[src/rtl/barrel_launcher.sv]
// Donkey-side barrel dispatcher: paces throws with a jittered interval and
// fires a one-cycle launch pulse into the lowest free barrel mover.
module barrel_launcher #(
    parameter int          N_BARRELS     = 4,
    parameter logic [23:0] BASE_INTERVAL = 24'd2_000_000,
    parameter int          JITTER_BITS   = 4,
    parameter int          JITTER_SHIFT  = 16,
    parameter logic [23:0] THROW_CYCLES  = 24'd500_000
) (
    input  logic                 clk,
    input  logic                 rst_n,
    input  logic                 enable,
    input  logic [N_BARRELS-1:0] done,
    output logic [N_BARRELS-1:0] barrel,
    output logic [N_BARRELS-1:0] busy,
    output logic                 throw,
    output logic [7:0]           launched_count
);

    typedef enum logic [1:0] {
        ST_IDLE,
        ST_WAIT,
        ST_THROW,
        ST_LAUNCH
    } state_t;

    localparam logic [15:0] JMASK = 16'((32'd1 << JITTER_BITS) - 32'd1);
    localparam logic [N_BARRELS-1:0] ONE = 1;

    state_t      state, state_nx;
    logic [23:0] cnt, cnt_nx;
    logic [2:0]  slot;
    logic [2:0]  free_idx;
    logic        any_free;
    logic        slot_ld;
    logic [15:0] lfsr;
    logic        lfsr_fb;
    logic [23:0] interval;

    assign lfsr_fb  = lfsr[15] ^ lfsr[13] ^ lfsr[12] ^ lfsr[10];
    assign interval = BASE_INTERVAL + (24'(lfsr & JMASK) << JITTER_SHIFT);

    assign throw  = (state == ST_THROW);
    assign barrel = (state == ST_LAUNCH) ? (ONE << slot) : '0;

    // Lowest-index free slot wins.
    always_comb begin
        free_idx = 3'd0;
        any_free = 1'b0;
        for (int i = N_BARRELS - 1; i >= 0; i--) begin
            if (!busy[i]) begin
                free_idx = 3'(i);
                any_free = 1'b1;
            end
        end
    end

    // Counters hold "cycles left minus one" so a zero means this is the last cycle.
    always_comb begin
        state_nx = state;
        cnt_nx   = cnt;
        slot_ld  = 1'b0;
        if (!enable) begin
            state_nx = ST_IDLE;
            cnt_nx   = 24'd0;
        end else begin
            unique case (state)
                ST_IDLE: begin
                    state_nx = ST_WAIT;
                    cnt_nx   = interval - 24'd1;
                end
                ST_WAIT: begin
                    if (cnt != 24'd0) begin
                        cnt_nx = cnt - 24'd1;
                    end else if (any_free) begin
                        state_nx = ST_THROW;
                        cnt_nx   = THROW_CYCLES - 24'd1;
                        slot_ld  = 1'b1;
                    end
                end
                ST_THROW: begin
                    if (cnt != 24'd0) begin
                        cnt_nx = cnt - 24'd1;
                    end else begin
                        state_nx = ST_LAUNCH;
                    end
                end
                ST_LAUNCH: begin
                    state_nx = ST_WAIT;
                    cnt_nx   = interval - 24'd1;
                end
            endcase
        end
    end

    always_ff @(posedge clk or negedge rst_n) begin
        if (!rst_n) begin
            state <= ST_IDLE;
            cnt   <= 24'd0;
            slot  <= 3'd0;
            lfsr  <= 16'hACE1;
        end else begin
            state <= state_nx;
            cnt   <= cnt_nx;
            lfsr  <= {lfsr[14:0], lfsr_fb};
            if (slot_ld) begin
                slot <= free_idx;
            end
        end
    end

    // A pulse already emitted must be accounted for even if enable drops.
    always_ff @(posedge clk or negedge rst_n) begin
        if (!rst_n) begin
            busy           <= '0;
            launched_count <= 8'd0;
        end else begin
            busy <= (busy & ~done) | barrel;
            if (state == ST_LAUNCH) begin
                launched_count <= launched_count + 8'd1;
            end
        end
    end

endmodule

[config.mk]
export PLATFORM = asap7
export DESIGN_NAME = barrel_launcher
export DESIGN_NICKNAME = d
export VERILOG_FILES = /design/src/rtl/barrel_launcher.sv
export SDC_FILE = /design/constraint.sdc
export NUM_CORES = 1
export LEC_CHECK = 0
export ABC_AREA = 1
export BUFFER_PORTS_ARGS = -buffer_cell BUFx4_ASAP7_75t_R
export CAP_MARGIN = 10
export CORE_MARGIN = 1
export CORE_UTILIZATION = 65
export CORNER = TC
export DETAILED_ROUTE_END_ITERATION = 8
export PLACE_DENSITY_LB_ADDON = 0.3
export SLEW_MARGIN = 20
export SYNTH_ARGS = -nofsm -noshare
export SYNTH_HDL_FRONTEND = slang
export SYNTH_SLANG_ARGS = --single-unit
[constraint.sdc]
# times in ps, capacitances in fF
create_clock -name clk -period 770 [get_ports clk]
set_input_delay 38.5 -clock clk [delete_from_list [all_inputs] [get_ports clk]]
set_output_delay 38.5 -clock clk [all_outputs]
set_load 5 [all_outputs]
==> results of run 1 <==
## kinds of logic (layout without fill, tap and decap cells)
family	count (synthesis)	count (layout)	synth area share, %
AND/OR/NAND/NOR	112	112	26.01
flip-flops	56	56	48.44
AO/OA/AOI/OAI	43	43	10.81
other	1	56	0.09980
XOR/XNOR	25	25	9.148
buffers and inverters	51	87	5.489
## metrics by stage
stage	setup slack, ps	area (sq um)	utilization [%]	instances
3_3_place_gp	470.3	50.21	76.03	425
4_1_cts	456.7	51.54	78.04	439
2_1_floorplan	482.9	46.23	-	343
3_5_place_dp	463.9	50.21	76.03	425
6_report	454.7	51.54	78.04	439
5_1_grt	442.1	51.54	78.04	439
## power groups by stage
stage / sequential, mW / clock, mW / combinational [mW]
after floorplan: 0.0574 / 0 / 0.0198
after global placement: 0.0577 / 0 / 0.0239
after detailed placement: 0.0578 / 0 / 0.0240
after CTS: 0.0557 / 0.0396 / 0.0247
after global routing: 0.0559 / 0.0417 / 0.0261
final: 0.0558 / 0.0392 / 0.0249
## cells in the final DEF (no fill, tap or decap)
cell type and instances:
TIEHIx1 56, AND2x2 8, OR4x1 1, INVx1 45, NAND2x2 7, AOI21x1 12, OA21x2 7, AND4x1 3
BUFx2 11, INVx5 2, DFFASRHQNx1 56, AND2x4 1, NAND2x1 34, OAI21x1 9, XOR2x2 20, NAND3x1 3
NOR3x2 2, BUFx4 23, AND3x2 6, INVx2 4, NOR3x1 1, XNOR2x2 5, AOI211x1 3, CKINVDCx5p33 1
AND3x1 11, OR2x2 1, OR3x1 2, AO21x1 12, NOR2x2 5, INVx4 1, NOR2x1 27
## synthesized netlist by cell type (all sizes together)
master      n
OR3         2
INV        50
AND3       17
NOR2       32
OR2         1
NAND3       3
DFFASRHQN  56
NOR3        3
NAND2      41
XOR2       20
OA21        7
AND2        9
OR4         1
AO21       12
OAI21       9
XNOR2       5
TIEHI       1
AOI21      12
AND4        3
AOI211      3
BUF         1
## path summary, 6_finish.rpt
check                         start  endpoint  slack [ps]  depth (start not counted)
max                          cnt[0]   cnt[14]         455                          8
min                           rst_n   cnt[11]           2                          2
max reg2reg                  cnt[0]   cnt[14]         455                          8
min reg2reg                lfsr[11]  lfsr[12]          46                          1
max in group asynchronous     rst_n   lfsr[0]         682                          2
min in group clk            done[2]   busy[2]          13                          4
## flip-flops by register name, indices dropped and copies added (netlist names)
register	cells
cnt	24
lfsr	16
launched_count	8
busy	4
slot	2
state	2
## final cells by class
cell class | count | area [sq um] | share of cell area [%]
inverter | 50 | 2.289 | 4.441
tie | 56 | 2.449 | 4.752
sequential | 56 | 21.23 | 41.19
clock buffer | 5 | 0.3645 | 0.7072
clock inverter | 3 | 0.5249 | 1.018
multi-input combinational | 180 | 20.15 | 39.09
tap | 60 | 1.750 | 3.395
timing repair buffer | 29 | 2.785 | 5.403
## per-layer routing
layer | wire length [um] | vias up
M2 | 236 | 1430
M1 | - | 1012
M3 | 370 | 135
M7 | 0 | -
M4 | 59 | 19
M6 | 0 | 0
M5 | 20 | 0
## worst register-to-register path, delay by kind of cell, from the launching register on
kind | cells | stage delay [ps]
compound gates | 2 | 55
simple gates | 6 | 159
flops | 1 | 83
==> impl_metrics.tcl, run 1 <==
set metrics [dict create \
    status "finished, final reports clean" \
    grt_use_m2_pct 19.14 \
    ios 24 \
    groute.layer.m3.usage_pct 19.29 \
    min_path_type "in -> async" \
    synthToLayoutAreaGrowth_pct 17.60 \
    yosysTopAreaCell "DFFASRHQNx1" \
    drtIter0Drc 36 \
    worst_pin_slew_ps 151.9 \
    min_period_over_period_pct 40.95 \
    p_leak_nw 34.90 \
    pwr-share-comb_pct 20.8 \
    diodes 0 \
    crit_family "simple AND/OR/NAND/NOR gates" \
    finClkSkew_ps 8.057 \
    m4_usage_pct 2.484 \
    clock.fmax_mhz 3171 \
    hold_ws_ps 2.199 \
    end_kind "flip-flop" \
    peakVddDrop_mv 1.145 \
    p_seq_share_pct 46.5 \
    grt_pass1_wl_mm 1.135 \
    synthCells 288 \
    synthTopCellsByArea "DFFASRHQNx1 (48%), XOR2x2 (7.3%), NAND2x1 (6.8%)" \
    top_usage_layer "M3" \
    crit_top_cell "NAND2x2" \
    ctsHoldBuffers 6 \
    firstDrtPassIters 3 \
    intPower_uw 72.34 \
    cp_max_fo 7 \
    p_sw_share_pct 39.60 \
    grt_use_total_pct 8.801 \
    slowest_stage "DFFASRHQNx1" \
    cts_setup_buffers 0 \
    critPathLaunchType "flip-flop" \
    die_y_um 10.21 \
    critical_path_class "reg -> reg" \
    clk_latency_ps 62 \
    p_per_area_mw_per_mm2 2325 \
    hpwl_um 524.9 \
    routed_wirelength_um 687 \
    drv_cap 0 \
    drc 0 \
    htree_num_levels 2 \
    cts_root_buf "BUFx2" \
    gp_congestion 0.5388 \
    cts_made_buffers 5 \
    gr-total-overflow 0 \
    yosys_warnings 1 \
    fp.dieW_um 10.21 \
    synth_top_area_share_pct 48.44 \
    setup_viol 0 \
    rows 30 \
    ys_seq_area_share_pct 48.44 \
    cts_tree "built" \
    cp_cell_sequence "NAND2x2 > NOR3x2 > NAND2x2 > NOR2x2 > AND2x4 > AOI21x1 > OAI21x1 > NOR2x1" \
    post_drt_wl_per_cell_um 1.565 \
    nNetsFinal 385 \
    crit_arrival_ps 358 \
    cp.required_ps 812 \
    period_needed_ps 315.3 \
    start_util_pct 66.36 \
    cts.sinks 56 \
    p_total_uw 119.8 \
    drive_above_1_share_pct 27.44 \
    num_vias 2596 \
    dieArea_sq_um 104.3 \
    final-max-slew-violation-count 0 \
    clockPowerShare_pct 32.7 \
    avgSynthCellArea_sq_um 0.1522 \
    port_buffers 23 \
    postRouteAntennaNets 0 \
    critical_path_buf_inv_count 0 \
    core_sq_um 66.05 \
    cpPeakStageDelay_ps 83 \
    synth.distinct_cells 28 \
    netlist_area_sq_um 43.83 \
    via_per_inst 5.913 \
    cts_resized 0 \
    ctsLongestPathBuffers 2 \
    rsz0062_at_grt "false" \
    clkTransAtPathRegs_ps 56 \
    final-hold-violation-count 0 \
    fill_cells 315 \
    ys_seq_elements 56 \
    p_switching_uw 47.44 \
    maxSlewHeadroom_pct 52.54 \
    fin_tns_setup_ps 0 \
    grt_max_degree 57 \
    first_global_vias 2492 \
]
Power figures use the tool's default switching activity.
==> inputs of run 2 (changes only) <==
--- a/config.mk
+++ b/config.mk
@@ -9,7 +9,7 @@
 export BUFFER_PORTS_ARGS = -buffer_cell BUFx4_ASAP7_75t_R
 export CAP_MARGIN = 10
 export CORE_MARGIN = 1
-export CORE_UTILIZATION = 65
+export CORE_UTILIZATION = 54
 export CORNER = TC
 export DETAILED_ROUTE_END_ITERATION = 8
 export PLACE_DENSITY_LB_ADDON = 0.3
==> constraint.sdc (replaced) <==
# times in ps, capacitances in fF
create_clock -name clk -period 286 [get_ports clk]
set_input_delay 14.3 -clock clk [delete_from_list [all_inputs] [get_ports clk]]
set_output_delay 14.3 -clock clk [all_outputs]
set_load 5 [all_outputs]
==> run 2 against run 1 <==
Compared with the run above: the run now ends with negative setup slack unresolved; first-iteration DRC count up 44%; cell area increased by 8.0%; final cell count rose by 11%; largest cell class unchanged; sequential share of layout area decreased by 3.1 points; power grew to 2.8 times the previous value; count of clock-buffer cells in the layout unchanged; critical endpoint is now cnt[11]; clock skew increased by 0.37 ps; global-route usage decreased by 1.3 points; maximum frequency grew 10%; critical path depth fell by 1.
==> impl_metrics.tcl, run 2 (synthesis results as in run 1) <==
set metrics [dict create \
    grt_pass1_wl_mm 1.206 \
    critPathLaunchType "flip-flop" \
    grt_max_degree 49 \
    min_path_type "in -> reg" \
    worst_pin_slew_ps 212.5 \
    drv_cap 0 \
    nNetsFinal 429 \
    crit_arrival_ps 332 \
    peakVddDrop_mv 3.051 \
    firstDrtPassIters 4 \
    diodes 0 \
    hpwl_um 531.8 \
    wl_m4_um 50 \
    violations "negative setup slack" \
    dieArea_sq_um 121.2 \
    critical_path_class "reg -> reg" \
    gr-total-overflow 0 \
    final_cell_mix "DFFASRHQNx1 (56), TIEHIx1 (56), INVx1 (45)" \
    end_kind "flip-flop" \
    status "complete, but fails checks" \
    rsz0062_at_grt "true" \
    clkTransAtPathRegs_ps 55 \
    top_regs "cnt (24), lfsr (16), launched_count (8)" \
    ios 24 \
    fp.dieW_um 11.01 \
    num_vias 2787 \
    die_y_um 11.01 \
    post_drt_wl_per_cell_um 1.454 \
    regArea_sq_um 21.23 \
    fin_ws_ps -0.2589 \
    core_sq_um 79.87 \
    cts_tree "built" \
    first_global_vias 2681 \
    ctsLongestPathBuffers 2 \
    largest-register "cnt" \
    fill_cells 399 \
    cp.required_ps 332 \
    period_needed_ps 286.3 \
    start_util_pct 54.87 \
    htree_num_levels 2 \
    drtIter0Drc 52 \
    multi_input_area_sq_um 20.32 \
    place_inst 457 \
    final-hold-violation-count 0 \
    cts_made_buffers 5 \
    dpl_worst_slack_ps -0.2045 \
    p_per_area_mw_per_mm2 5973 \
    largest_reg_flops 24 \
    postRouteAntennaNets 0 \
    final-max-slew-violation-count 0 \
    min_period_over_period_pct 100.1 \
    routed_wirelength_um 711 \
    cp_max_fo 7 \
    fin_cells 489 \
    maxSlewHeadroom_pct 33.59 \
    cts.sinks 56 \
    cts_root_buf "BUFx2" \
    synthToLayoutAreaGrowth_pct 27.01 \
    p_leak_nw 41.69 \
    wl_m2_um 255 \
    drive_above_1_share_pct 35.70 \
    clk_latency_ps 62 \
    clock.fmax_mhz 3493 \
    port_buffers 23 \
    drc 0 \
    finClkSkew_ps 8.428 \
    rows 33 \
    setup_viol 1 \
    gp_congestion 0.5416 \
    reg2reg_slack_ps -0.3 \
    grt_use_total_pct 7.549 \
    p_total_uw 332.5 \
    via_per_inst 5.699 \
    wl_m3_um 387 \
]
[run 2: cell types whose count changed in the layout (fill, tap and decap cells not counted)]
cell,change
INVx6,+1
BUFx6f,+1
BUFx2,+9
NAND2x2,+2
INVx4,+1
NOR2x1,-1
BUFx3,+34
NOR2x2,+1
INVx5,-2
NAND2x1,-2
[run 2: path summary, 6_finish.rpt]
path,startpoint,end,cells after the start
setup / recovery,cnt[1],cnt[11],7
hold / removal,enable,state[0],4
setup reg to reg,cnt[1],cnt[11],7
hold reg to reg,lfsr[11],lfsr[12],1
max in group asynchronous,rst_n,busy[2],5
min in group asynchronous,rst_n,lfsr[6],5
[run 2: power by group]
group | switching, mW | total [mW] | internal (mW) | leakage [nW]
clock | 0.0786 | 0.104 | 0.0254 | 0.739
combinational | 0.0449 | 0.0801 | 0.0352 | 32.7
sequential | 0.00577 | 0.148 | 0.143 | 8.27
total | 0.129 | 0.332 | 0.203 | 41.7
[run 2: metal layers]
metal  vias up  global-route usage, %  part of all wire (%)
M7           -                      0                     0
M5           0                  1.786                   2.4
M4          23                  1.619                   7.0
M2        1525                  16.82                    36
M1        1100                      -                     -
M3         139                  16.38                    54
M6           0                      0                     0
[run 2: timing repair]
| item | 4_1_cts | 5_1_grt |
|---|---|---|
| pin swaps | 6 | 15 |
| gates resized for setup | 1 | 4 |
| setup buffers | 4 | 5 |
| setup endpoints to repair | 9 | 24 |
| endpoints found under the hold margin | 70 | 0 |
| hold buffers | 15 | 0 |
[run 2: area by class of cell]
cell class	instances	share of cell area (%)
clock inverters	3	0.9429
tie cells	56	4.400
multi-input cells	180	36.51
clock buffers	5	0.6548
flip-flops and latches	56	38.14
well taps	66	3.457
repair buffers	73	11.79
inverters	50	4.112
[run 2: critical path, cell delays in order, from the launching register on]
cell and delay (ps):
DFFASRHQNx1 80, NAND2x2 28, NOR3x2 20, NAND2x2 29, NOR2x2 18, AND2x4 22
AOI21x1 32, AND3x2 37
[run 2: per-stage QoR]
stage                     instance area (sq um)  util (%)  hold slack, ps  TNS, ps
after floorplan                           46.23         -          -12.37   -2.665
after global placement                    52.66     65.94           45.09        0
after detailed placement                  52.66     65.94           45.95  -0.2045
after CTS                                 55.05     68.93           2.203   -1.603
after global routing                      55.67     69.70          0.7710   -90.84
final                                     55.67     69.70           2.301  -0.2589
